This run uses the ASAP7 PDK with modified .lib files. The gates' delay, capacitance and power values were changed, so the results differ from those of the original ASAP7. The other PDK files (.lef, .gds, wire RC) are unchanged.

`config.mk`:
```
export PLATFORM = asap7
export DESIGN_NAME = dram_axi_bridge
export DESIGN_NICKNAME = d
export VERILOG_FILES = /design/src/rtl/dram_axi_bridge.sv
export SDC_FILE = /design/constraint.sdc
export NUM_CORES = 1
export LEC_CHECK = 0
export BC_NLDM_LIB_FILES = /design/modified/asap7sc7p5t_AO_RVT_FF_nldm_211120.lib /design/modified/asap7sc7p5t_INVBUF_RVT_FF_nldm_220122.lib /design/modified/asap7sc7p5t_OA_RVT_FF_nldm_211120.lib /design/modified/asap7sc7p5t_SIMPLE_RVT_FF_nldm_211120.lib /design/modified/asap7sc7p5t_SEQ_RVT_FF_nldm_220123.lib
export BUFFER_PORTS_ARGS = -buffer_cell BUFx2_ASAP7_75t_R
export CAP_MARGIN = 20
export CORE_UTILIZATION = 25
export CORNER = BC
export CTS_BUF_LIST = BUFx16f_ASAP7_75t_R
export DETAILED_ROUTE_END_ITERATION = 16
export GPL_TIMING_DRIVEN = 0
export SLEW_MARGIN = 10
export SYNTH_ARGS = -nofsm -noshare
export SYNTH_HDL_FRONTEND = slang
export SYNTH_SLANG_ARGS = --single-unit
```
`constraint.sdc`:
```
# times in ps, capacitances in fF
create_clock -name clk -period 240 [get_ports clk]
set_input_delay 12 -clock clk [delete_from_list [all_inputs] [get_ports clk]]
set_output_delay 12 -clock clk [all_outputs]
set_load 2 [all_outputs]
```
`src/rtl/dram_axi_bridge.sv`:
```
// dram_axi_bridge
//   Turns core word reads / masked word writes into single-beat AXI4
//   transactions toward the MIG. Writes are posted through a small FIFO.
//   Reads wait for every queued and in-flight write to complete, which
//   gives read-after-write ordering.
// Ports
//   clk, rst_x          : clock, async active-low reset
//   i_rd_en/i_wr_en     : core requests (write wins when both are high)
//   i_addr/i_data/i_mask: byte address, write word, byte enables
//   o_busy              : request not accepted this cycle
//   o_data/o_data_valid : read beat (held) and its one-cycle valid pulse
//   o_rerr/o_werr       : read error (with valid), sticky write error
//   s_axi_*             : AXI4 master toward the MIG
module dram_axi_bridge #(
  parameter int          ADDR_WIDTH = 28,
  parameter int          DATA_WIDTH = 128,
  parameter int          WQ_DEPTH   = 4,
  parameter logic [3:0]  AXI_ID     = 4'd0
) (
  input  logic                    clk,
  input  logic                    rst_x,
  input  logic                    i_rd_en,
  input  logic                    i_wr_en,
  input  logic [31:0]             i_addr,
  input  logic [31:0]             i_data,
  input  logic [3:0]              i_mask,
  output logic                    o_busy,
  output logic [DATA_WIDTH-1:0]   o_data,
  output logic                    o_data_valid,
  output logic                    o_rerr,
  output logic                    o_werr,
  output logic [3:0]              s_axi_awid,
  output logic [ADDR_WIDTH-1:0]   s_axi_awaddr,
  output logic                    s_axi_awvalid,
  input  logic                    s_axi_awready,
  output logic [7:0]              s_axi_awlen,
  output logic [2:0]              s_axi_awsize,
  output logic [1:0]              s_axi_awburst,
  output logic                    s_axi_awlock,
  output logic [3:0]              s_axi_awcache,
  output logic [2:0]              s_axi_awprot,
  output logic [3:0]              s_axi_awqos,
  output logic [DATA_WIDTH-1:0]   s_axi_wdata,
  output logic [DATA_WIDTH/8-1:0] s_axi_wstrb,
  output logic                    s_axi_wlast,
  output logic                    s_axi_wvalid,
  input  logic                    s_axi_wready,
  input  logic [3:0]              s_axi_bid,
  input  logic [1:0]              s_axi_bresp,
  input  logic                    s_axi_bvalid,
  output logic                    s_axi_bready,
  output logic [3:0]              s_axi_arid,
  output logic [ADDR_WIDTH-1:0]   s_axi_araddr,
  output logic                    s_axi_arvalid,
  input  logic                    s_axi_arready,
  output logic [7:0]              s_axi_arlen,
  output logic [2:0]              s_axi_arsize,
  output logic [1:0]              s_axi_arburst,
  output logic                    s_axi_arlock,
  output logic [3:0]              s_axi_arcache,
  output logic [2:0]              s_axi_arprot,
  output logic [3:0]              s_axi_arqos,
  input  logic [3:0]              s_axi_rid,
  input  logic [DATA_WIDTH-1:0]   s_axi_rdata,
  input  logic [1:0]              s_axi_rresp,
  input  logic                    s_axi_rlast,
  input  logic                    s_axi_rvalid,
  output logic                    s_axi_rready
);
  localparam int STRB_W = DATA_WIDTH / 8;
  localparam int LSB    = $clog2(STRB_W);
  localparam int LANES  = DATA_WIDTH / 32;
  localparam int PW     = $clog2(WQ_DEPTH);
  localparam int CW     = PW + 1;

  typedef enum logic [1:0] {ST_IDLE, ST_DRAIN, ST_AR, ST_R} state_e;

  // Queue storage needs no reset: occupancy is tracked by wq_cnt_q.
  logic [ADDR_WIDTH-1:0] q_addr_mem [WQ_DEPTH];
  logic [31:0]           q_data_mem [WQ_DEPTH];
  logic [STRB_W-1:0]     q_strb_mem [WQ_DEPTH];

  state_e                state_q, state_d;
  logic [PW-1:0]         wr_ptr_q, wr_ptr_d, rd_ptr_q, rd_ptr_d;
  logic [CW-1:0]         wq_cnt_q, wq_cnt_d, ob_cnt_q, ob_cnt_d;
  logic                  aw_done_q, aw_done_d, w_done_q, w_done_d;
  logic                  bready_q;
  logic [ADDR_WIDTH-1:0] rd_addr_q, rd_addr_d;
  logic [DATA_WIDTH-1:0] o_data_q, o_data_d;
  logic                  o_dv_q, o_dv_d, o_rerr_q, o_rerr_d, o_werr_q, o_werr_d;

  logic                  wq_full, wq_empty, issue_ok, aw_hs, w_hs, b_hs, pop;
  logic                  wr_acc, rd_acc, rd_cap;
  logic [31:0]           lane_w;
  logic [ADDR_WIDTH-1:0] addr_al;
  logic [STRB_W-1:0]     strb_in;

  assign wq_full  = (wq_cnt_q == CW'(WQ_DEPTH));
  assign wq_empty = (wq_cnt_q == '0);
  assign o_busy   = wq_full | (state_q != ST_IDLE);
  assign wr_acc   = i_wr_en & ~o_busy;
  assign rd_acc   = i_rd_en & ~i_wr_en & ~o_busy;

  // Steering: align to the beat and shift the 4-bit mask to its word lane.
  assign lane_w  = (i_addr >> 2) & 32'(LANES - 1);
  assign addr_al = i_addr[ADDR_WIDTH-1:0] & ~ADDR_WIDTH'(STRB_W - 1);
  assign strb_in = STRB_W'(i_mask) << {lane_w[29:0], 2'b00};

  // Head issues only while the B window has room; each channel drops its
  // valid once its own handshake is done and waits for the joint pop.
  assign issue_ok = ~wq_empty & (ob_cnt_q != CW'(WQ_DEPTH));
  assign s_axi_awvalid = issue_ok & ~aw_done_q;
  assign s_axi_wvalid  = issue_ok & ~w_done_q;
  assign aw_hs = s_axi_awvalid & s_axi_awready;
  assign w_hs  = s_axi_wvalid & s_axi_wready;
  assign pop   = issue_ok & (aw_done_q | aw_hs) & (w_done_q | w_hs);
  assign b_hs  = s_axi_bvalid & bready_q;

  assign s_axi_awaddr = q_addr_mem[rd_ptr_q];
  assign s_axi_wdata  = {LANES{q_data_mem[rd_ptr_q]}};
  assign s_axi_wstrb  = q_strb_mem[rd_ptr_q];
  assign s_axi_wlast  = 1'b1;
  assign s_axi_bready = bready_q;

  assign s_axi_awid    = AXI_ID;
  assign s_axi_awlen   = 8'd0;
  assign s_axi_awsize  = 3'(LSB);
  assign s_axi_awburst = 2'b01;
  assign s_axi_awlock  = 1'b0;
  assign s_axi_awcache = 4'b0011;
  assign s_axi_awprot  = 3'd0;
  assign s_axi_awqos   = 4'd0;
  assign s_axi_arid    = AXI_ID;
  assign s_axi_arlen   = 8'd0;
  assign s_axi_arsize  = 3'(LSB);
  assign s_axi_arburst = 2'b01;
  assign s_axi_arlock  = 1'b0;
  assign s_axi_arcache = 4'b0011;
  assign s_axi_arprot  = 3'd0;
  assign s_axi_arqos   = 4'd0;

  assign s_axi_araddr  = rd_addr_q;
  assign s_axi_arvalid = (state_q == ST_AR);
  assign s_axi_rready  = (state_q == ST_R);
  assign rd_cap        = (state_q == ST_R) & s_axi_rvalid;

  assign o_data       = o_data_q;
  assign o_data_valid = o_dv_q;
  assign o_rerr       = o_rerr_q;
  assign o_werr       = o_werr_q;

  logic unused_ok;
  assign unused_ok = ^{s_axi_bid, s_axi_rid, s_axi_rlast, i_addr};

  always_comb begin
    wr_ptr_d  = wr_ptr_q + PW'(wr_acc);
    rd_ptr_d  = rd_ptr_q + PW'(pop);
    wq_cnt_d  = wq_cnt_q + CW'(wr_acc) - CW'(pop);
    aw_done_d = pop ? 1'b0 : (aw_done_q | aw_hs);
    w_done_d  = pop ? 1'b0 : (w_done_q | w_hs);
    ob_cnt_d  = ob_cnt_q;
    if (pop && !b_hs)                           ob_cnt_d = ob_cnt_q + 1'b1;
    else if (!pop && b_hs && ob_cnt_q != '0)    ob_cnt_d = ob_cnt_q - 1'b1;
    o_werr_d  = o_werr_q | (b_hs & (s_axi_bresp != 2'b00));
    rd_addr_d = rd_acc ? addr_al : rd_addr_q;
    o_data_d  = rd_cap ? s_axi_rdata : o_data_q;
    o_dv_d    = rd_cap;
    o_rerr_d  = rd_cap & (s_axi_rresp != 2'b00);
  end

  always_comb begin
    state_d = state_q;
    case (state_q)
      ST_IDLE:  if (rd_acc) state_d = ST_DRAIN;
      // Empty queue and zero outstanding B means every earlier write landed.
      ST_DRAIN: if (wq_empty && ob_cnt_q == '0) state_d = ST_AR;
      ST_AR:    if (s_axi_arready) state_d = ST_R;
      ST_R:     if (s_axi_rvalid) state_d = ST_IDLE;
      default:  state_d = ST_IDLE;
    endcase
  end

  always_ff @(posedge clk) begin
    if (wr_acc) begin
      q_addr_mem[wr_ptr_q] <= addr_al;
      q_data_mem[wr_ptr_q] <= i_data;
      q_strb_mem[wr_ptr_q] <= strb_in;
    end
  end

  always_ff @(posedge clk or negedge rst_x) begin
    if (!rst_x) begin
      state_q   <= ST_IDLE;
      wr_ptr_q  <= '0;
      rd_ptr_q  <= '0;
      wq_cnt_q  <= '0;
      ob_cnt_q  <= '0;
      aw_done_q <= 1'b0;
      w_done_q  <= 1'b0;
      bready_q  <= 1'b0;
      rd_addr_q <= '0;
      o_data_q  <= '0;
      o_dv_q    <= 1'b0;
      o_rerr_q  <= 1'b0;
      o_werr_q  <= 1'b0;
    end else begin
      state_q   <= state_d;
      wr_ptr_q  <= wr_ptr_d;
      rd_ptr_q  <= rd_ptr_d;
      wq_cnt_q  <= wq_cnt_d;
      ob_cnt_q  <= ob_cnt_d;
      aw_done_q <= aw_done_d;
      w_done_q  <= w_done_d;
      bready_q  <= 1'b1;
      rd_addr_q <= rd_addr_d;
      o_data_q  <= o_data_d;
      o_dv_q    <= o_dv_d;
      o_rerr_q  <= o_rerr_d;
      o_werr_q  <= o_werr_d;
    end
  end
endmodule

```
`asap7_excerpts/config.mk`:
```
# From asap7/config.mk (excerpt)
# The design's config.mk overrides what is set with ?=.
export DONT_USE_CELLS          = *x1p*_ASAP7* *xp*_ASAP7*
export DONT_USE_CELLS          += SDF* ICG*
export PLACE_DENSITY ?= 0.60
export MIN_ROUTING_LAYER       ?= M2
export MIN_CLK_ROUTING_LAYER   ?= M4
export MAX_ROUTING_LAYER       ?= M7
```
`asap7_excerpts/tech.lef`:
```
# From asap7/lef/asap7_tech_1x_201209.lef (excerpt)
LAYER M1
  TYPE ROUTING ;
  DIRECTION VERTICAL ;
  PITCH 0.036 ;
  WIDTH 0.018 ;
END M1
LAYER M2
  TYPE ROUTING ;
  DIRECTION HORIZONTAL ;
  WIDTH 0.018 ;
  PITCH 0.045 0.036 ;
END M2
LAYER M3
  TYPE ROUTING ;
  DIRECTION VERTICAL ;
  PITCH 0.036 ;
  WIDTH 0.018 ;
END M3
LAYER M4
  TYPE ROUTING ;
  DIRECTION HORIZONTAL ;
  PITCH 0.048 ;
  WIDTH 0.024 ;
END M4
LAYER M5
  TYPE ROUTING ;
  DIRECTION VERTICAL ;
  PITCH 0.048 ;
  WIDTH 0.024 ;
END M5
LAYER M6
  TYPE ROUTING ;
  DIRECTION HORIZONTAL ;
  PITCH 0.064 ;
  WIDTH 0.032 ;
END M6
LAYER M7
  TYPE ROUTING ;
  DIRECTION VERTICAL ;
  PITCH 0.064 ;
  WIDTH 0.032 ;
  TYPE ROUTING ;
  DIRECTION VERTICAL ;
END M7
# From asap7/lef/asap7sc7p5t_28_R_1x_220121a.lef (excerpt)
SITE asap7sc7p5t
  CLASS CORE ;
  SIZE 0.054 BY 0.270 ;
END asap7sc7p5t
```
`asap7_excerpts/setRC.tcl`:
```
# From asap7/setRC.tcl (excerpt)
# Resistance in kohm and capacitance in fF, per um of wire. Final timing uses extracted values instead.
set_layer_rc -layer M2 -resistance 4.62311E-02 -capacitance 1.84542E-01
set_layer_rc -layer M3 -resistance 3.63251E-02 -capacitance 1.53955E-01
set_layer_rc -layer M4 -resistance 2.03083E-02 -capacitance 1.89434E-01
set_layer_rc -layer M5 -resistance 1.93005E-02 -capacitance 1.71593E-01
set_layer_rc -layer M6 -resistance 1.18619E-02 -capacitance 1.76146E-01
set_layer_rc -layer M7 -resistance 1.25311E-02 -capacitance 1.47030E-01
set_wire_rc -signal -resistance 3.23151E-02 -capacitance 1.73323E-01
set_wire_rc -clock -resistance 5.13971E-02 -capacitance 1.44549E-01
```
`asap7_excerpts/modified/cells.lib`:
```
/* Modified .lib (not the original ASAP7 values) */
/* Excerpt of the modified library that the flow read. It holds, for a selection of cell families,
   the type with the most instances after synthesis of the first run. It also covers part of the
   worst setup path after layout of the first run. Some of that path's arcs have their delay table,
   with only the index points near the path's slews and loads. Further tables are examples, with
   their first few index points only. Units and nominal conditions, the same in each file, are given
   once. Other cells, attributes and tables are omitted. */
/* /design/modified/asap7sc7p5t_AO_RVT_FF_nldm_211120.lib (modified) */
library (asap7sc7p5t_AO_RVT_FF_nldm_211120) {
  delay_model : table_lookup;
  capacitive_load_unit (1,ff);
  leakage_power_unit : "1pW";
  time_unit : "1ps";
  voltage_unit : "1V";
  nom_voltage : 0.77;
  lu_table_template (delay_template_7x7_x1) {
    variable_1 : input_net_transition;
    variable_2 : total_output_net_capacitance;
  }
  power_lut_template (power_template_7x7_x1) {
    variable_1 : input_transition_time;
    variable_2 : total_output_net_capacitance;
  }
  cell (AO21x1_ASAP7_75t_R) {
    area : 0.08748;
    leakage_power () {
      value : 81.1949;
    }
    pin (Y) {
      direction : output;
      function : "(A1 * A2) + (B)";
      max_capacitance : 46.08;
      timing () {
        related_pin : "A2";
        timing_sense : positive_unate;
        timing_type : combinational;
        cell_fall (delay_template_7x7_x1) {
          index_1 ("5, 10, 20");
          index_2 ("2.88, 5.76");
          values ( \
            "16.1562, 21.883", \
            "17.28, 23.0135", \
            "19.4866, 25.2218" \
          );
        }
      }
      internal_power () {
        related_pin : "B";
        when : "(!A1 * !A2)";
        rise_power (power_template_7x7_x1) {
          index_1 ("5, 10");
          index_2 ("0.72, 1.44, 2.88");
          values ( \
            "0.0971591, 0.10173, 0.105694", \
            "0.092494, 0.0962551, 0.100358" \
          );
        }
      }
    }
    pin (A1) {
      direction : input;
      capacitance : 0.545607;
    }
    pin (A2) {
      direction : input;
      capacitance : 0.558072;
    }
    pin (B) {
      direction : input;
      capacitance : 0.558327;
    }
  }
}
/* /design/modified/asap7sc7p5t_INVBUF_RVT_FF_nldm_220122.lib (modified) */
library (asap7sc7p5t_INVBUF_RVT_FF_nldm_211120) {
  lu_table_template (delay_template_7x7_x1) {
    variable_1 : input_net_transition;
    variable_2 : total_output_net_capacitance;
  }
  cell (BUFx12f_ASAP7_75t_R) {
    area : 0.26244;
    pin (Y) {
      direction : output;
      function : "A";
      max_capacitance : 368.64;
      timing () {
        related_pin : "A";
        timing_sense : positive_unate;
        timing_type : combinational;
        cell_rise (delay_template_7x7_x1) {
          index_1 ("10, 20");
          index_2 ("5.76, 11.52, 23.04");
          values ( \
            "14.2204, 16.2056, 19.6425", \
            "16.8828, 18.8909, 22.3423" \
          );
        }
      }
    }
    pin (A) {
      direction : input;
      capacitance : 2.02936;
    }
  }
  cell (BUFx2_ASAP7_75t_R) {
    area : 0.0729;
    leakage_power () {
      value : 85.239;
    }
    pin (Y) {
      direction : output;
      function : "A";
      max_capacitance : 92.16;
      timing () {
        related_pin : "A";
        timing_sense : positive_unate;
        timing_type : combinational;
        cell_fall (delay_template_7x7_x1) {
          index_1 ("5, 10, 20, 40");
          index_2 ("1.44, 2.88");
          values ( \
            "14.3328, 16.6979", \
            "16.0853, 18.4523", \
            "19.4297, 21.806", \
            "24.517, 27.0317" \
          );
        }
      }
    }
    pin (A) {
      direction : input;
      capacitance : 0.450093;
    }
  }
  cell (BUFx6f_ASAP7_75t_R) {
    area : 0.1458;
    pin (Y) {
      direction : output;
      function : "A";
      max_capacitance : 184.32;
      timing () {
        related_pin : "A";
        timing_sense : positive_unate;
        timing_type : combinational;
        cell_rise (delay_template_7x7_x1) {
          index_1 ("5, 10, 20");
          index_2 ("2.88, 5.76, 11.52, 23.04");
          values ( \
            "11.9622, 13.7798, 16.9229, 22.6958", \
            "13.6481, 15.4565, 18.5723, 24.3428", \
            "16.3607, 18.1901, 21.3194, 27.1249" \
          );
        }
      }
    }
    pin (A) {
      direction : input;
      capacitance : 1.03986;
    }
  }
  cell (INVx1_ASAP7_75t_R) {
    area : 0.04374;
    leakage_power () {
      value : 25.4406;
    }
    pin (Y) {
      direction : output;
      function : "!A";
      max_capacitance : 46.08;
      timing () {
        related_pin : "A";
        timing_sense : negative_unate;
        timing_type : combinational;
        cell_rise (delay_template_7x7_x1) {
          index_1 ("5, 10");
          index_2 ("0.72, 1.44, 2.88");
          values ( \
            "3.08884, 4.26332, 6.56316", \
            "3.96784, 5.26345, 7.55292" \
          );
        }
      }
    }
    pin (A) {
      direction : input;
      capacitance : 0.663205;
    }
  }
}
/* /design/modified/asap7sc7p5t_OA_RVT_FF_nldm_211120.lib (modified) */
library (asap7sc7p5t_OA_RVT_FF_nldm_211120) {
  lu_table_template (delay_template_7x7_x1) {
    variable_1 : input_net_transition;
    variable_2 : total_output_net_capacitance;
  }
  cell (OA211x2_ASAP7_75t_R) {
    area : 0.11664;
    leakage_power () {
      value : 132.943;
    }
    pin (Y) {
      direction : output;
      function : "(A1 * B * C) + (A2 * B * C)";
      max_capacitance : 92.16;
      timing () {
        related_pin : "A1";
        timing_sense : positive_unate;
        timing_type : combinational;
        cell_rise (delay_template_7x7_x1) {
          index_1 ("5, 10");
          index_2 ("1.44, 2.88");
          values ( \
            "14.7128, 16.9051", \
            "15.7918, 17.9113" \
          );
        }
      }
    }
    pin (A1) {
      direction : input;
      capacitance : 0.422109;
    }
    pin (A2) {
      direction : input;
      capacitance : 0.444927;
    }
    pin (B) {
      direction : input;
      capacitance : 0.340873;
    }
    pin (C) {
      direction : input;
      capacitance : 0.348864;
    }
  }
}
/* /design/modified/asap7sc7p5t_SIMPLE_RVT_FF_nldm_211120.lib (modified) */
library (asap7sc7p5t_SIMPLE_RVT_FF_nldm_250407) {
  lu_table_template (delay_template_7x7) {
    variable_1 : input_net_transition;
    variable_2 : total_output_net_capacitance;
  }
  power_lut_template (power_template_7x7) {
    variable_1 : input_transition_time;
    variable_2 : total_output_net_capacitance;
  }
  cell (AND2x2_ASAP7_75t_R) {
    area : 0.08748;
    cell_leakage_power : 99.6146;
    leakage_power () {
      value : 99.6146;
    }
    pin (Y) {
      direction : output;
      function : "(A * B)";
      max_capacitance : 92.16;
      timing () {
        related_pin : "A";
        timing_sense : positive_unate;
        timing_type : combinational;
        cell_rise (delay_template_7x7) {
          index_1 ("5, 10, 20");
          index_2 ("1.44, 2.88, 5.76");
          values ( \
            "14.5132, 16.9983, 21.2851", \
            "15.4819, 17.9646, 22.2458", \
            "17.2108, 19.7066, 24.0005" \
          );
        }
      }
    }
    pin (A) {
      direction : input;
      capacitance : 0.373248;
    }
    pin (B) {
      direction : input;
      capacitance : 0.380827;
    }
  }
  cell (FAx1_ASAP7_75t_R) {
    area : 0.20412;
    cell_leakage_power : 126.524;
    leakage_power () {
      value : 126.524;
    }
    pin (CON) {
      direction : output;
      function : "(!A * !B) + (!A * !CI) + (!B * !CI)";
      max_capacitance : 46.08;
      timing () {
        related_pin : "A";
        timing_sense : negative_unate;
        timing_type : combinational;
        cell_rise (delay_template_7x7) {
          index_1 ("5, 10, 20");
          index_2 ("0.72, 1.44, 2.88");
          values ( \
            "8.70858, 11.0521, 15.6877", \
            "9.54825, 11.8997, 16.549", \
            "11.0842, 13.4355, 18.0966" \
          );
        }
      }
    }
    pin (SN) {
      direction : output;
      function : "(A * B * !CI) + (A * !B * CI) + (!A * B * CI) + (!A * !B * !CI)";
      max_capacitance : 46.08;
    }
    pin (A) {
      direction : input;
      capacitance : 1.67549;
    }
    pin (B) {
      direction : input;
      capacitance : 1.83842;
    }
    pin (CI) {
      direction : input;
      capacitance : 1.35406;
    }
  }
  cell (NAND2x1_ASAP7_75t_R) {
    area : 0.08748;
    cell_leakage_power : 50.3857;
    leakage_power () {
      value : 50.3857;
    }
    pin (Y) {
      direction : output;
      function : "(!A) + (!B)";
      max_capacitance : 46.08;
      timing () {
        related_pin : "A";
        timing_sense : negative_unate;
        timing_type : combinational;
        cell_rise (delay_template_7x7) {
          index_1 ("5, 10");
          index_2 ("0.72, 1.44");
          values ( \
            "7.13454, 8.97662", \
            "8.64246, 10.4955" \
          );
        }
      }
    }
    pin (A) {
      direction : input;
      capacitance : 1.06819;
    }
    pin (B) {
      direction : input;
      capacitance : 1.06974;
    }
  }
  cell (NOR2x1_ASAP7_75t_R) {
    area : 0.08748;
    cell_leakage_power : 30.7348;
    leakage_power () {
      value : 30.7348;
    }
    pin (Y) {
      direction : output;
      function : "(!A * !B)";
      max_capacitance : 46.08;
      timing () {
        related_pin : "B";
        timing_sense : negative_unate;
        timing_type : combinational;
        cell_fall (delay_template_7x7) {
          index_1 ("10, 20");
          index_2 ("0.72, 1.44, 2.88");
          values ( \
            "7.30655, 9.34449, 12.9566", \
            "9.0746, 11.7693, 16.0786" \
          );
        }
      }
      internal_power () {
        related_pin : "B";
        rise_power (power_template_7x7) {
          index_1 ("5, 10");
          index_2 ("0.72, 1.44");
          values ( \
            "0.407944, 0.417372", \
            "0.397462, 0.40528" \
          );
        }
      }
    }
    pin (A) {
      direction : input;
      capacitance : 0.773502;
    }
    pin (B) {
      direction : input;
      capacitance : 0.783975;
    }
  }
  cell (OR3x1_ASAP7_75t_R) {
    area : 0.08748;
    cell_leakage_power : 53.1489;
    leakage_power () {
      value : 53.1489;
    }
    pin (Y) {
      direction : output;
      function : "(A) + (B) + (C)";
      max_capacitance : 46.08;
      timing () {
        related_pin : "A";
        timing_sense : positive_unate;
        timing_type : combinational;
        cell_rise (delay_template_7x7) {
          index_1 ("5, 10, 20");
          index_2 ("0.72, 1.44");
          values ( \
            "5.89146, 7.119", \
            "6.7214, 7.95049", \
            "7.85502, 9.10181" \
          );
        }
      }
    }
    pin (A) {
      direction : input;
      capacitance : 0.444513;
    }
    pin (B) {
      direction : input;
      capacitance : 0.416967;
    }
    pin (C) {
      direction : input;
      capacitance : 0.439462;
    }
  }
  cell (TIEHIx1_ASAP7_75t_R) {
    area : 0.04374;
    cell_leakage_power : 0.968628;
    leakage_power () {
      value : 0.968628;
    }
    pin (H) {
      direction : output;
      function : "1";
    }
  }
  cell (XNOR2x2_ASAP7_75t_R) {
    area : 0.16038;
    cell_leakage_power : 182.151;
    leakage_power () {
      value : 182.151;
    }
    pin (Y) {
      direction : output;
      function : "(A * B) + (!A * !B)";
      max_capacitance : 92.16;
      timing () {
        related_pin : "A";
        timing_sense : non_unate;
        timing_type : combinational;
        cell_rise (delay_template_7x7) {
          index_1 ("5, 10");
          index_2 ("1.44, 2.88");
          values ( \
            "13.0632, 14.4917", \
            "13.7911, 15.223" \
          );
        }
      }
    }
    pin (A) {
      direction : input;
      capacitance : 0.725101;
    }
    pin (B) {
      direction : input;
      capacitance : 0.679608;
    }
  }
}
/* /design/modified/asap7sc7p5t_SEQ_RVT_FF_nldm_220123.lib (modified) */
library (asap7sc7p5t_SEQ_RVT_FF_nldm_220123) {
  lu_table_template (delay_template_7x7) {
    variable_1 : input_net_transition;
    variable_2 : total_output_net_capacitance;
  }
  power_lut_template (passive_power_template_7x1) {
    variable_1 : input_transition_time;
  }
  cell (DFFASRHQNx1_ASAP7_75t_R) {
    area : 0.37908;
    pin (QN) {
      direction : output;
      function : "IQN";
      max_capacitance : 46.08;
      timing () {
        related_pin : "CLK";
        timing_sense : non_unate;
        timing_type : rising_edge;
        cell_rise (delay_template_7x7) {
          index_1 ("10, 20, 40");
          index_2 ("0.72, 1.44, 2.88, 5.76");
          values ( \
            "24.2292, 26.4606, 30.135, 36.2309", \
            "25.9351, 28.1668, 31.8409, 37.9387", \
            "28.4176, 30.6406, 34.3157, 40.4131" \
          );
        }
      }
    }
    pin (CLK) {
      direction : input;
      capacitance : 0.447805;
    }
    pin (D) {
      direction : input;
      capacitance : 0.554852;
    }
    pin (RESETN) {
      direction : input;
      capacitance : 0.714589;
    }
    pin (SETN) {
      direction : input;
      capacitance : 1.03637;
    }
    ff (IQN,IQNN) {
      clear : "!SETN";
      clocked_on : "CLK";
      next_state : "!D";
      preset : "!RESETN";
    }
  }
  cell (DFFHQNx1_ASAP7_75t_R) {
    area : 0.2916;
    leakage_power () {
      value : 123.572;
    }
    pin (QN) {
      direction : output;
      function : "IQN";
      max_capacitance : 46.08;
    }
    pin (CLK) {
      direction : input;
      capacitance : 0.464589;
      internal_power () {
        when : "(!D * !QN)";
        fall_power (passive_power_template_7x1) {
          index_1 ("5, 10");
          values ( \
            "0.678842, 0.673363" \
          );
        }
      }
    }
    pin (D) {
      direction : input;
      capacitance : 0.553001;
    }
    ff (IQN,IQNN) {
      clocked_on : "CLK";
      next_state : "!D";
    }
  }
}
```
(results with the modified .lib)
### Cells and area after synthesis of the first run, for the excerpt's cell types

Cells by type
* AO21x1: count 545, area of all instances 47.677 um^2
* NOR2x1: count 387, area of all instances 33.855 um^2
* INVx1: count 319, area of all instances 13.953 um^2
* DFFHQNx1: count 288, area of all instances 83.981 um^2
* BUFx2: count 256, area of all instances 18.662 um^2
* DFFASRHQNx1: count 170, area of all instances 64.444 um^2
* AND2x2: count 139, area of all instances 12.160 um^2
* OA211x2: count 74, area of all instances 8.631 um^2
* NAND2x1: count 74, area of all instances 6.474 um^2
* BUFx6f: count 25, area of all instances 3.645 um^2
* XNOR2x2: count 6, area of all instances 0.962 um^2
* OR3x1: count 6, area of all instances 0.525 um^2
* BUFx12f: count 4, area of all instances 1.050 um^2
* FAx1: count 1, area of all instances 0.204 um^2
* TIEHIx1: count 1, area of all instances 0.044 um^2
* types not in the excerpt (19): count 122, area of all instances 12.262 um^2
* total: count 2417, area of all instances 308.527 um^2

### Slew, load and delay along the final worst setup path of the first run

With extracted wires. A load is pins plus wire; the timer also models wire resistance, so a delay can differ from the table's value at that load.

* kind: reg-to-output
* clock arrival at the launching flip-flop: 66.4 ps

Arc by arc
* DFFASRHQNx1: pins CLK->QN, edges rise->rise, input wire delay 0.0 ps, input slew 12.6 ps, fanout 2, load 2.22 fF, cell delay 28.9 ps, arrival at the output 95.3 ps
* BUFx6f: pins A->Y, edges rise->rise, input wire delay 0.1 ps, input slew 14.9 ps, fanout 6, load 8.03 fF, cell delay 16.5 ps, arrival at the output 111.9 ps
* BUFx12f: pins A->Y, edges rise->rise, input wire delay 3.7 ps, input slew 17.6 ps, fanout 6, load 14.28 fF, cell delay 18.4 ps, arrival at the output 134.0 ps
* BUFx12f: pins A->Y, edges rise->rise, input wire delay 1.6 ps, input slew 14.5 ps, fanout 9, load 10.68 fF, cell delay 16.5 ps, arrival at the output 152.1 ps
* NOR2x1: pins B->Y, edges rise->fall, input wire delay 1.6 ps, input slew 12.5 ps, fanout 1, load 0.61 fF, cell delay 7.4 ps, arrival at the output 161.2 ps
* AO21x1: pins B->Y, edges fall->fall, input wire delay 0.0 ps, input slew 8.8 ps, fanout 1, load 0.64 fF, cell delay 12.9 ps, arrival at the output 174.1 ps
* AO21x1: pins A2->Y, edges fall->fall, input wire delay 0.0 ps, input slew 5.7 ps, fanout 4, load 3.32 fF, cell delay 16.7 ps, arrival at the output 190.9 ps
* BUFx2: pins A->Y, edges fall->fall, input wire delay 1.0 ps, input slew 17.7 ps, fanout 1, load 0.52 fF, cell delay 17.1 ps, arrival at the output 209.0 ps
* BUFx2: pins A->Y, edges fall->fall, input wire delay 0.0 ps, input slew 5.4 ps, fanout 1, load 2.19 fF, cell delay 15.6 ps, arrival at the output 224.7 ps

* data arrival time: 224.8 ps
* required time: 228.0 ps
* path slack: 3.2 ps

(results with the modified .lib)
==> results.txt, run 1 <==
----------------------------------------------------
[Status]
  Outcome ... complete, no violations

[Routing]
  Via density per instance ... 6.116
  Vias after detailed routing ... about 27000
  Number of DRC violations after detailed-routing iteration 0 ... 319
  Number of nets with antenna violations after routing ... 0
  Post-detailed-route DRC marker count ... 0
  Routed wire length ... a little under 10 mm
  Average wire per standard cell ... 2.227 um
  First-pass detailed-route iteration total ... 4

[Clock network]
  Number of H-tree levels ... 1
  Insertion delay to the later sink of the worst-skew pair ... around 70 ps
  TritonCTS sink count ... 458
  Clock-pin slew on the worst setup and hold paths ... around 23 ps
  Clock buffer count from CTS ... 31
  Clock Tree Root ... BUFx16f_ASAP7_75t_R
  Clock tree from TritonCTS ... done
  Clk buf depth ... 3

[Power]
  Power dissipated by switching net loads ... 6.294 mW
  Internal ... 9.858 mW
  Share of total power in combinational logic ... 0.530
  Total power divided by cell area ... between 30000 and 40000 nW/um^2
  Part of the total power dissipated in the clock network ... 0.115
  Switching share of power ... 0.3897
  Flop pwr share ... 0.355
  IR Drop Worst-Case VDD ... 10.40 mV
  Static Leakage ... between 200 and 250 nW

[STA]
  RSZ-0062 raised after global routing ... yes
  Headroom to the max-slew limit ... 0.3157
  Layout Skew ... roughly 9 ps
  Final count of pins violating max slew ... 0
  Worst-case hold slack ... roughly 1.6 ps
  Final number of setup-violating endpoints ... 0
  Final Critical Period ... 236.8 ps
  Post-route fraction of the period consumed by the critical path ... 0.9868
  Fmax ... 4222 MHz
  Final hold violation count ... 0
  Transition at the pin with the smallest max-transition slack ... 219.0 ps

[Floorplan]
  Core area ... around 1200 um^2
  Full die area ... approximately 1400 um^2
  Number of rows in the core area ... ~130
  Initial standard-cell utilization of the core ... 0.2524
  Boundary pin count ... about 610
  Horizontal die dimension ... 37.13 um
  Die Y ... around 37 um

[GRT]
  Pin count of the biggest net entering global routing ... between 60 and 70
  GRT overflow ... 0
  First-pass GRT wire length ... approximately 14 mm
  Number of global-route vias before repair ... between 20000 and 25000
  Overall Global Routing Usage ... 0.08100

[Hold path]
  Classification of the worst-slack hold path ... input pin to register

[Critical path]
  Startpoint class of the critical path ... register
  Max FO, Critical Path ... 9
  Crit Path Category ... register to output port
  Crit path capture type ... output port
  Data required time of the critical path ... about 230 ps
  WP data arrival ... 225 ps
  CP Cell Sequence ... BUFx6f -> BUFx12f -> BUFx12f -> NOR2x1 -> AO21x1 -> AO21x1 -> BUFx2 -> BUFx2
  Stage delay of the slowest cell on the critical path ... 29 ps
  Slowest stage cell on the critical path ... DFFASRHQNx1_ASAP7_75t_R

[Cells and area]
  Diode count ... 0
  Register Area ... 148.4 um^2
  Area of the multi-input gates ... approximately 120 um^2
  Finished Core Util ... 0.3631
  Final #Nets ... ~4200
  Share of cells above drive strength 1 ... 0.4916
  Filler Cells Inserted ... between 5000 and 6000
  Layout-stage area growth over the synthesis result ... 43.88%

[Synthesis]
  Share of synthesized area occupied by flip-flops and latches ... 0.4811
  Number of distinct standard cells referenced by the synthesized netlist ... 34
  Asr flop ratio synth ... 0.3712
  Post-Syn Instances ... about 2400
  Yosys top cell area share ... 0.2722
  Area of the mapped netlist ... between 300 and 400 um^2
  Number of synthesized register bits ... 458
  Cell taking the most area after synthesis ... DFFHQNx1_ASAP7_75t_R
  Synth top area cells ... DFFHQNx1_ASAP7_75t_R, DFFASRHQNx1_ASAP7_75t_R, AO21x1_ASAP7_75t_R
  Library cell with the highest instance count after synthesis ... AO21x1_ASAP7_75t_R
  Post-Syn Area per Cell ... approximately 0.13 um^2
  Synth cell count leaders ... AO21x1_ASAP7_75t_R, NOR2x1_ASAP7_75t_R, INVx1_ASAP7_75t_R
  Number of synthesis warnings ... 1
  Main flop type after synthesis ... DFFHQNx1_ASAP7_75t_R

[Place]
  Post-detailed-placement half-perimeter wirelength ... 6.702 mm
  Routability cong. ... ~0.57
  Quantity of I/O buffers inserted on ports ... about 530

[Flow run]
  Maxcap violations ... 0

----------------------------------------------------
[power groups by stage]
stage                     registers (mW)  logic [mW]  clock network, mW
final                               5.74        8.56               1.86
after global routing                5.82        9.07               1.97
after CTS                           5.74        8.27               1.88
after detailed placement            5.80        7.63                  0
after global placement              5.81        7.59                  0
after floorplan                     5.73        5.49                  0
[per-stage QoR]
step / TNS (ps) / instances / area [um^2] / setup slack (ps) / power (mW)
global placement: -258.0 / 3505 / 366.8 / -14.39 / 13.40
floorplan: 0 / 2653 / 318.9 / 64.64 / 11.22
detailed placement: 0 / 3507 / 367.5 / 30.16 / 13.43
CTS: -10.39 / 4283 / 435.3 / -2.278 / 15.88
finish: 0 / 4353 / 443.9 / 3.158 / 16.15
global route: -125.2 / 4353 / 443.9 / -5.241 / 16.85
[state kept, by name (all words and copies together), names as in the netlist]
| signal | cells |
|---|---|
| rd_ptr_q | 2 |
| state_q | 2 |
| o_data_valid | 1 |
| q_data_mem | 128 |
| q_strb_mem | 64 |
| q_addr_mem | 96 |
| w_done_q | 1 |
| s_axi_araddr | 24 |
| s_axi_bready | 1 |
| aw_done_q | 1 |
| o_data | 128 |
| o_rerr | 1 |
| ob_cnt_q | 3 |
| o_werr | 1 |
| wq_cnt_q | 3 |
| wr_ptr_q | 2 |
[worst paths after layout]
check / start / end / slack, ps / depth (start not counted)
hold reg to reg: o_data[125] / o_data[125] / 31 / 2
hold / removal: s_axi_bvalid / ob_cnt_q[1] / 2 / 6
setup reg to reg: state_q[0] / q_data_mem[3][23] / 40 / 10
min in group asynchronous: rst_x / o_data[81] / 20 / 6
setup / recovery: rd_ptr_q[1] / s_axi_wdata[87] / 3 / 8
max in group asynchronous: rst_x / s_axi_araddr[26] / 125 / 6
[routing by layer]
metal  vias to the layer above  global-route usage  wire length, um
M7                           -                   0                0
M6                           0                   0                0
M5                           2             0.02225              431
M4                         363             0.03194             1125
M3                        1716              0.1603             4473
M2                       14170              0.1820             3664
M1                       10370                   -                -
[layout by cell type (no fill, tap or decap), drive strengths merged, types with 2 or more instances in the layout]
cell type	n
CKINVDC	5
DFFASRHQN	170
NOR2	387
AOI21	3
NOR3	2
OR3	6
OA211	74
BUF	1669
OR2	4
DFFHQN	288
XNOR2	6
TIELO	58
OAI21	4
AND3	19
NAND2	74
AND2	140
AO21	585
OA21	7
INV	339
AND4	2
TIEHI	180
[kinds of logic after synthesis]
family,Yosys count,synth area share
buffers and inverters,636,0.1304
AND/OR/NAND/NOR,636,0.1812
XOR/XNOR,7,0.003639
flip-flops,458,0.4811
adder cells (fa/ha/maj),1,0.0006616
other,2,0.0002835
AO/OA/AOI/OAI,677,0.2027
[repair_timing]
item,in CTS,in global routing
endpoints found under the hold margin,513,83
setup endpoints to repair,168,104
setup buffers,3,6
gates resized for setup,66,145
gates cloned,0,5
hold buffers,716,59
[worst max-delay path: cells and delay by family (launching register included)]
| family | cells | cell delay, ps |
|---|---|---|
| buffers and inverters | 5 | 84 |
| AO/OA/AOI/OAI | 2 | 30 |
| flip-flops | 1 | 29 |
| AND/OR/NAND/NOR | 1 | 7 |
[cell type report]
cell class              instances  share of cell area
clock buffers                  33             0.02384
inverters                     319             0.03143
flip-flops and latches        458              0.3344
tie cells                     238             0.02345
multi-input cells            1321              0.2707
well taps                     323             0.02122
plain buffers                 316             0.06687
repair buffers               1320              0.2216
clock inverters                25            0.006569
Note: power is estimated with default switching activity, not from simulation.
==> run 2, diff against run 1 <==
--- a/config.mk
+++ b/config.mk
@@ -5,6 +5,7 @@
 export SDC_FILE = /design/constraint.sdc
 export NUM_CORES = 1
 export LEC_CHECK = 0
+export ABC_AREA = 1
 export BC_NLDM_LIB_FILES = /design/modified/asap7sc7p5t_AO_RVT_FF_nldm_211120.lib /design/modified/asap7sc7p5t_INVBUF_RVT_FF_nldm_220122.lib /design/modified/asap7sc7p5t_OA_RVT_FF_nldm_211120.lib /design/modified/asap7sc7p5t_SIMPLE_RVT_FF_nldm_211120.lib /design/modified/asap7sc7p5t_SEQ_RVT_FF_nldm_220123.lib
 export BUFFER_PORTS_ARGS = -buffer_cell BUFx2_ASAP7_75t_R
 export CAP_MARGIN = 20
@@ -13,6 +14,7 @@
 export CTS_BUF_LIST = BUFx16f_ASAP7_75t_R
 export DETAILED_ROUTE_END_ITERATION = 16
 export GPL_TIMING_DRIVEN = 0
+export MAX_ROUTING_LAYER = M5
 export SLEW_MARGIN = 10
 export SYNTH_ARGS = -nofsm -noshare
 export SYNTH_HDL_FRONTEND = slang
(results with the modified .lib)
==> run 2 against run 1 <==
Clock skew decreased by 1.3 ps. Sequential cell count unchanged. Combinational power decreased by 6.0%. Die area decreased by 1.3%. Routed wire length increased by 2.7%. Synthesized area decreased by 1.4%. Critical endpoint is now s_axi_awaddr[24]. Synthesized cell count decreased by 3.4%. Clock power decreased by 4%.
==> results.txt, run 2 <==
----------------------------------------------------
[STA]
  Post-route fraction of the period consumed by the critical path ... 0.9655 (-0.02130)
  RSZ-0062 raised after global routing ... no
  Fmax ... 4315 MHz (+2.2%)
  Final number of setup-violating endpoints ... 0 (unchanged)
  Final hold violation count ... 0 (unchanged)
  Headroom to the max-slew limit ... 0.3535 (+0.03775)
  Final count of pins violating max slew ... 0 (unchanged)
  Final Critical Period ... 231.7 ps (-5.112 ps)
  Summed negative setup slack over all endpoints ... 0 ps (unchanged)
  Layout Skew ... 7.683 ps (-1.318 ps)
  Transition at the pin with the smallest max-transition slack ... 206.9 ps (-12.08 ps)
  Worst-case hold slack ... 2.673 ps (+1.025 ps)

[Floorplan]
  Initial standard-cell utilization of the core ... 0.2527 (+0.0003585)
  Core area ... 1204 um^2 (-1.5%)
  Full die area ... 1360 um^2 (-1.3%)
  Boundary pin count ... 614 (unchanged)
  Horizontal die dimension ... 36.88 um (-0.66%)
  Number of rows in the core area ... 128 (-0.78%)
  Die Y ... 36.88 um (-0.66%)

[GRT]
  Overall Global Routing Usage ... 0.1063 (+0.02533)
  GRT overflow ... 0 (unchanged)
  Number of global-route vias before repair ... 24210 (-1.8%)
  First-pass GRT wire length ... 13.89 mm (-1.5%)
  Pin count of the biggest net entering global routing ... 68 (+9.7%)

[Critical path]
  Crit Path Category ... register to output port
  WP data arrival ... 220 ps (-5 ps)
  Startpoint class of the critical path ... register
  Max FO, Critical Path ... 10 (+1)
  Crit path capture type ... output port
  Data required time of the critical path ... 228 ps (about the same)

[Routing]
  Post-detailed-route DRC marker count ... 0 (unchanged)
  Routed wire length ... 9.960 mm (+2.7%)
  Number of nets with antenna violations after routing ... 0 (unchanged)
  First-pass detailed-route iteration total ... 4 (unchanged)
  Via density per instance ... 6.198 (+1.3%)
  Average wire per standard cell ... 2.314 um (+3.9%)
  Number of DRC violations after detailed-routing iteration 0 ... 414 (+30%)
  Vias after detailed routing ... 26680 (+0.23%)

[Cells and area]
  Diode count ... 0 (unchanged)
  Most common cell after layout, fill and taps aside ... BUFx2_ASAP7_75t_R
  Share of cells above drive strength 1 ... 0.4970 (+0.005425)
  Layout-stage area growth over the synthesis result ... 43.38%
  Highest-count cells in the layout ignoring fill and taps ... BUFx2_ASAP7_75t_R, AO21x1_ASAP7_75t_R, NAND2x1_ASAP7_75t_R
  Post-Layout Inst Area ... 436.2 um^2 (-1.7%)
  Finished Core Util ... 0.3624 (-0.0007460)
  Final #Nets ... 4180 (-1.0%)

[Clock network]
  Clock buffer count from CTS ... 30 (-3.2%)
  Clock-pin slew on the worst setup and hold paths ... 13 ps (-10 ps)
  Clock Tree Root ... BUFx16f_ASAP7_75t_R
  Clock tree from TritonCTS ... done
  TritonCTS sink count ... 458 (unchanged)
  Number of H-tree levels ... 1 (unchanged)
  Clk buf depth ... 3 (unchanged)
  Insertion delay to the later sink of the worst-skew pair ... 67 ps (-4 ps)

[Power]
  Total power ... 15.42 mW (-4.5%)
  IR Drop Worst-Case VDD ... 7.857 mV (-24%)
  Total power divided by cell area ... 35360 nW/um^2 (-2.8%)
  Static Leakage ... 223.7 nW (-2.9%)

[Hold path]
  Classification of the worst-slack hold path ... input pin to register

[Synthesis]
  Synth top area cells ... DFFHQNx1_ASAP7_75t_R, DFFASRHQNx1_ASAP7_75t_R, AO21x1_ASAP7_75t_R
  Synth cell count leaders ... AO21x1_ASAP7_75t_R, NAND2x1_ASAP7_75t_R, DFFHQNx1_ASAP7_75t_R
  Number of distinct standard cells referenced by the synthesized netlist ... 27 (-21%)
  Asr flop ratio synth ... 0.3712 (unchanged)
  Share of synthesized area occupied by flip-flops and latches ... 0.4879 (+0.006825)
  Post-Syn Instances ... 2335 (-3.4%)
  Area of the mapped netlist ... 304.2 um^2 (-1.4%)
  Cell taking the most area after synthesis ... DFFHQNx1_ASAP7_75t_R
  Main flop type after synthesis ... DFFHQNx1_ASAP7_75t_R
  Number of synthesis warnings ... 1 (unchanged)
  Library cell with the highest instance count after synthesis ... AO21x1_ASAP7_75t_R
  Yosys top cell area share ... 0.2761 (+0.003862)
  Post-Syn Area per Cell ... 0.1303 um^2 (+2.1%)
  Number of synthesized register bits ... 458 (unchanged)

[Place]
  Placement Cell Area ... 363.2 um^2 (-1.2%)
  Routability cong. ... 0.6744 (+19%)
  Quantity of I/O buffers inserted on ports ... 530 (+0.19%)
  Post-detailed-placement half-perimeter wirelength ... 6.783 mm (+1.2%)

[Flow run]
  Maxcap violations ... 0 (unchanged)

[Status]
  Outcome ... complete, no violations

----------------------------------------------------
run 2: changes by cell type in the layout (fill, tap and decap cells not counted), sizes merged, moves of 8 or more:
| cell | delta |
|---|---|
| OA21 | +218 |
| INV | -67 |
| NAND2 | +231 |
| AND3 | -19 |
| AO21 | -78 |
| OR3 | +12 |
| OA211 | -74 |
| AND2 | -113 |
| XOR2 | +8 |
| NOR2 | -187 |
| BUF | +29 |
run 2: kinds of logic (layout without fill, tap and decap cells):
group                    Yosys count  in the layout  synth area share
AO/OA/AOI/OAI                    745            745            0.2266
AND/OR/NAND/NOR                  561            561            0.1618
other                              2            238         0.0002876
adder cells (fa/ha/maj)            1              1         0.0006710
flip-flops                       458            458            0.4879
buffers and inverters            558           1971            0.1175
XOR/XNOR                          10             10          0.005272
run 2: per-stage QoR:
stage | cells | setup WS (ps)
global route | 4305 | 0.2571
floorplan | 2571 | 88.53
CTS | 4179 | 1.102
finish | 4305 | 8.271
detailed placement | 3424 | 36.81
global placement | 3422 | -35.44
run 2: final timing paths:
kind / startpoint / end / slack (ps) / cells past startpoint
setup / recovery: rd_ptr_q[0] / s_axi_awaddr[24] / 8 / 7
hold / removal: s_axi_rdata[120] / o_data[120] / 3 / 5
setup reg to reg: state_q[1] / s_axi_araddr[26] / 31 / 8
hold reg to reg: q_strb_mem[3][8] / q_strb_mem[3][8] / 30 / 2
max in group asynchronous: rst_x / w_done_q / 115 / 7
min in group asynchronous: rst_x / o_data[57] / 18 / 6
run 2: critical path: stages, from the launching register on:
cell,delay [ps]
DFFASRHQNx1_ASAP7_75t_R,31
INVx2_ASAP7_75t_R,10
BUFx6f_ASAP7_75t_R,20
BUFx3_ASAP7_75t_R,16
BUFx2_ASAP7_75t_R,23
AO21x1_ASAP7_75t_R,17
NAND2x1_ASAP7_75t_R,8
BUFx2_ASAP7_75t_R,19
run 2: what timing repair did:
action / 4_1_cts / 5_1_grt
setup endpoints to repair: 136 / 75
setup buffers: 2 / 0
hold buffers: 698 / 126
resized for setup: 24 / 16
endpoints found under the hold margin: 507 / 126
run 2: report_power, final:
part / internal (mW) / switching, mW / leakage (nW)
clock: 0.763 / 1.02 / 10.9
combinational: 3.77 / 4.28 / 162
sequential: 4.75 / 0.843 / 50.7
run 2: final cells by class:
type,instances,area (um^2)
Inverter,250,10.95
Fill cell,5519,767.5
Multi-Input combinational cell,1317,120.0
Buffer,308,25.59
Sequential cell,458,148.4
Timing Repair Buffer,1358,99.55
Clock buffer,32,10.26
Tap cell,321,9.360
Tie cell,238,10.41
Clock inverter,23,1.633
run 2: metal layers:
metal | GRT usage | vias to the layer above | wire, um
M7 | - | - | 0
M6 | - | 0 | 0
M5 | 0.01371 | 0 | 297
M4 | 0.03872 | 322 | 1352
M3 | 0.1639 | 1951 | 4667
M2 | 0.1824 | 14150 | 3642
M1 | - | 10260 | -
==> run 3, diff against run 2 <==
--- a/config.mk
+++ b/config.mk
@@ -5,7 +5,6 @@
 export SDC_FILE = /design/constraint.sdc
 export NUM_CORES = 1
 export LEC_CHECK = 0
-export ABC_AREA = 1
 export BC_NLDM_LIB_FILES = /design/modified/asap7sc7p5t_AO_RVT_FF_nldm_211120.lib /design/modified/asap7sc7p5t_INVBUF_RVT_FF_nldm_220122.lib /design/modified/asap7sc7p5t_OA_RVT_FF_nldm_211120.lib /design/modified/asap7sc7p5t_SIMPLE_RVT_FF_nldm_211120.lib /design/modified/asap7sc7p5t_SEQ_RVT_FF_nldm_220123.lib
 export BUFFER_PORTS_ARGS = -buffer_cell BUFx2_ASAP7_75t_R
 export CAP_MARGIN = 20
(results with the modified .lib)
==> run 3 against run 2 <==
Clock power up 4%. Global-route usage down 0.095 points. Cell count up 1.3%. Register-to-register slack better by 6 ps. Worst setup slack worse by 2.6 ps. Fmax down 1.1%. Largest power group unchanged. Highest routed layer unchanged. Critical path depth up 1.
==> results.txt, run 3 (same netlist as run 1, synthesis figures left out) <==
----------------------------------------------------
[Critical path]
  Worst setup slack for register-to-register paths ... 37 ps (+6 ps)
  Crit Path Category ... register to output port
  Startpoint class of the critical path ... register
  Max FO, Critical Path ... 10 (unchanged)
  Data required time of the critical path ... 228 ps (about the same)
  Crit path capture type ... output port
  R2r worst-path depth ... 10 (+2)
  Start of the worst register-to-register path ... state_q[0]
  Worst r2r dst ... q_data_mem[2][21]
  WP data arrival ... 222 ps (+3 ps)

[GRT]
  M2 track utilization from global routing ... 0.1815 (-0.0008817)
  M3 Use GR ... 0.1619 (-0.001915)
  Number of global-route vias before repair ... 24760 (+2.3%)
  M4 usage ... 0.03238 (-0.006344)
  Pin count of the biggest net entering global routing ... 62 (-8.8%)
  Global route hottest layer ... M2
  GRT overflow ... 0 (unchanged)
  Overall Global Routing Usage ... 0.1054 (-0.0009455)
  First-pass GRT wire length ... 14.10 mm (+1.5%)

[Cells and area]
  Post-Layout Inst Area ... 444.7 um^2 (+2.0%)
  Most common cell after layout, fill and taps aside ... BUFx2_ASAP7_75t_R
  Finished Core Util ... 0.3638 (+0.001425)
  Share of cells above drive strength 1 ... 0.4923 (-0.004669)
  Diode count ... 0 (unchanged)
  Layout-stage area growth over the synthesis result ... 44.15%
  Highest-count cells in the layout ignoring fill and taps ... BUFx2_ASAP7_75t_R, AO21x1_ASAP7_75t_R, NOR2x1_ASAP7_75t_R
  Non-Filler Instances ... 4359 (+1.3%)
  Final #Nets ... 4230 (+1.2%)

[Place]
  Routability cong. ... 0.6198 (-8.1%)
  Placed cell count ... 3507 (+2.4%)
  Post-detailed-placement half-perimeter wirelength ... 6.702 mm (-1.2%)
  Placement Cell Area ... 367.5 um^2 (+1.2%)
  Quantity of I/O buffers inserted on ports ... 529 (-0.19%)

[STA]
  Layout Skew ... 8.519 ps (+0.8362 ps)
  Final number of setup-violating endpoints ... 0 (unchanged)
  Final count of pins violating max slew ... 0 (unchanged)
  RSZ-0062 raised after global routing ... yes
  Fmax ... 4267 MHz (-1.1%)
  Headroom to the max-slew limit ... 0.3969 (+0.04339)
  Final hold violation count ... 0 (unchanged)
  Transition at the pin with the smallest max-transition slack ... 193.0 ps (-13.89 ps)
  Final Critical Period ... 234.3 ps (+2.611 ps)
  Post-route fraction of the period consumed by the critical path ... 0.9764 (+0.01088)

[Routing]
  Vias after detailed routing ... 26600 (-0.32%)
  Routed wire length ... 9.705 mm (-2.6%)
  Post-detailed-route DRC marker count ... 0 (unchanged)
  Number of DRC violations after detailed-routing iteration 0 ... 335 (-19%)
  Average wire per standard cell ... 2.226 um (-3.8%)
  Via density per instance ... 6.101 (-1.6%)
  Number of nets with antenna violations after routing ... 0 (unchanged)
  First-pass detailed-route iteration total ... 6 (+2)

[Power]
  Static Leakage ... 230.8 nW (+3.2%)
  IR Drop Worst-Case VDD ... 10.38 mV (+32%)
  Total power divided by cell area ... 36380 nW/um^2 (+2.9%)
  Total power ... 16.18 mW (+4.9%)

[Clock network]
  TritonCTS sink count ... 458 (unchanged)
  Clk buf depth ... 3 (unchanged)
  Number of H-tree levels ... 1 (unchanged)
  Clock tree from TritonCTS ... done
  Insertion delay to the later sink of the worst-skew pair ... 68 ps (+2 ps)
  Clock Tree Root ... BUFx16f_ASAP7_75t_R
  Clock-pin slew on the worst setup and hold paths ... 15 ps (+2 ps)
  Clock buffer count from CTS ... 31 (+3.3%)

[Hold path]
  Classification of the worst-slack hold path ... input pin to register
  End of the worst hold path ... ob_cnt_q[1]
  Hold depth ... 6 (+1)
  Hold path startpoint ... s_axi_bvalid

[Floorplan]
  Core area ... 1223 um^2 (+1.6%)
  Boundary pin count ... 614 (unchanged)
  Initial standard-cell utilization of the core ... 0.2524 (-0.0003585)
  Horizontal die dimension ... 37.13 um (+0.67%)
  Die Y ... 37.13 um (+0.67%)
  Number of rows in the core area ... 129 (+0.78%)
  Full die area ... 1379 um^2 (+1.3%)

[Status]
  Outcome ... complete, no violations

[Flow run]
  Maxcap violations ... 0 (unchanged)

----------------------------------------------------
[run 3: cell types whose count changed in the layout (fill, tap and decap cells not counted), moves of 24 or more]
| cell | previous run | this run |
|---|---|---|
| NAND2x1_ASAP7_75t_R | 304 | 74 |
| OA21x2_ASAP7_75t_R | 225 | 7 |
| NOR2x1_ASAP7_75t_R | 200 | 384 |
| AND2x2_ASAP7_75t_R | 27 | 139 |
| BUFx2_ASAP7_75t_R | 1566 | 1474 |
| OA211x2_ASAP7_75t_R | 0 | 74 |
| INVx1_ASAP7_75t_R | 259 | 328 |
| AO21x2_ASAP7_75t_R | 0 | 59 |
| BUFx6f_ASAP7_75t_R | 12 | 45 |
| BUFx3_ASAP7_75t_R | 64 | 88 |
[run 3: where the power goes]
group / total [mW] / internal, mW / switching [mW]
registers: 5.74 / 4.94 / 0.796
clock network: 1.85 / 0.798 / 1.06
logic: 8.58 / 4.12 / 4.46
[run 3: timing repair]
action | 4_1_cts | 5_1_grt
hold endpoints to repair | 513 | 85
cloned | 0 | 9
resized for setup | 69 | 132
pin swaps | 0 | 0
setup buffers | 3 | 2
endpoints found under the setup margin | 168 | 103
hold buffers | 716 | 65
[run 3: cell type report]
type,count,area (um^2)
Buffer,316,29.39
Clock buffer,33,10.59
Clock inverter,25,2.916
Fill cell,5661,777.8
Inverter,319,13.95
Multi-Input combinational cell,1321,120.2
Sequential cell,458,148.4
Tap cell,323,9.419
Tie cell,238,10.41
Timing Repair Buffer,1326,99.41
[run 3: per-stage QoR]
| step | hold WS [ps] | TNS (ps) | setup slack (ps) |
|---|---|---|---|
| after floorplan | 1.351 | 0 | 64.64 |
| after global placement | 28.73 | -262.5 | -14.49 |
| after detailed placement | 28.74 | 0 | 30.10 |
| after CTS | -42.02 | -12.09 | -2.462 |
| after global routing | 0.6596 | -70.66 | -3.220 |
| final | 4.349 | 0 | 5.659 |
[run 3: how the worst max path moves through the flow]
stage                       end  slack [ps]  depth (start not counted)   startpoint
2_1_floorplan       wq_cnt_q[2]          65                          9  ob_cnt_q[1]
3_3_place_gp   s_axi_araddr[27]         -14                          1        rst_x
3_5_place_dp    s_axi_wdata[61]          30                          8  rd_ptr_q[1]
4_1_cts         s_axi_wdata[59]          -2                          7  rd_ptr_q[1]
5_1_grt         s_axi_wdata[35]          -3                          7  rd_ptr_q[1]
6_report       s_axi_wdata[127]           6                          8  rd_ptr_q[1]
[run 3: routing by layer]
metal  wire, um  up-vias
M3         4510     1656
M7            0        -
M1            -    10380
M5          391        0
M2         3736    14190
M6            0        0
M4         1066      365
[run 3: worst max-delay path: stages, from the launching register on]
cell and delay, ps:
DFFASRHQNx1_ASAP7_75t_R 29, BUFx6f_ASAP7_75t_R 18, BUFx4f_ASAP7_75t_R 19, BUFx12f_ASAP7_75t_R 17, NOR2x1_ASAP7_75t_R 8, AO21x1_ASAP7_75t_R 13, AO21x2_ASAP7_75t_R 17, BUFx2_ASAP7_75t_R 16
BUFx2_ASAP7_75t_R 16
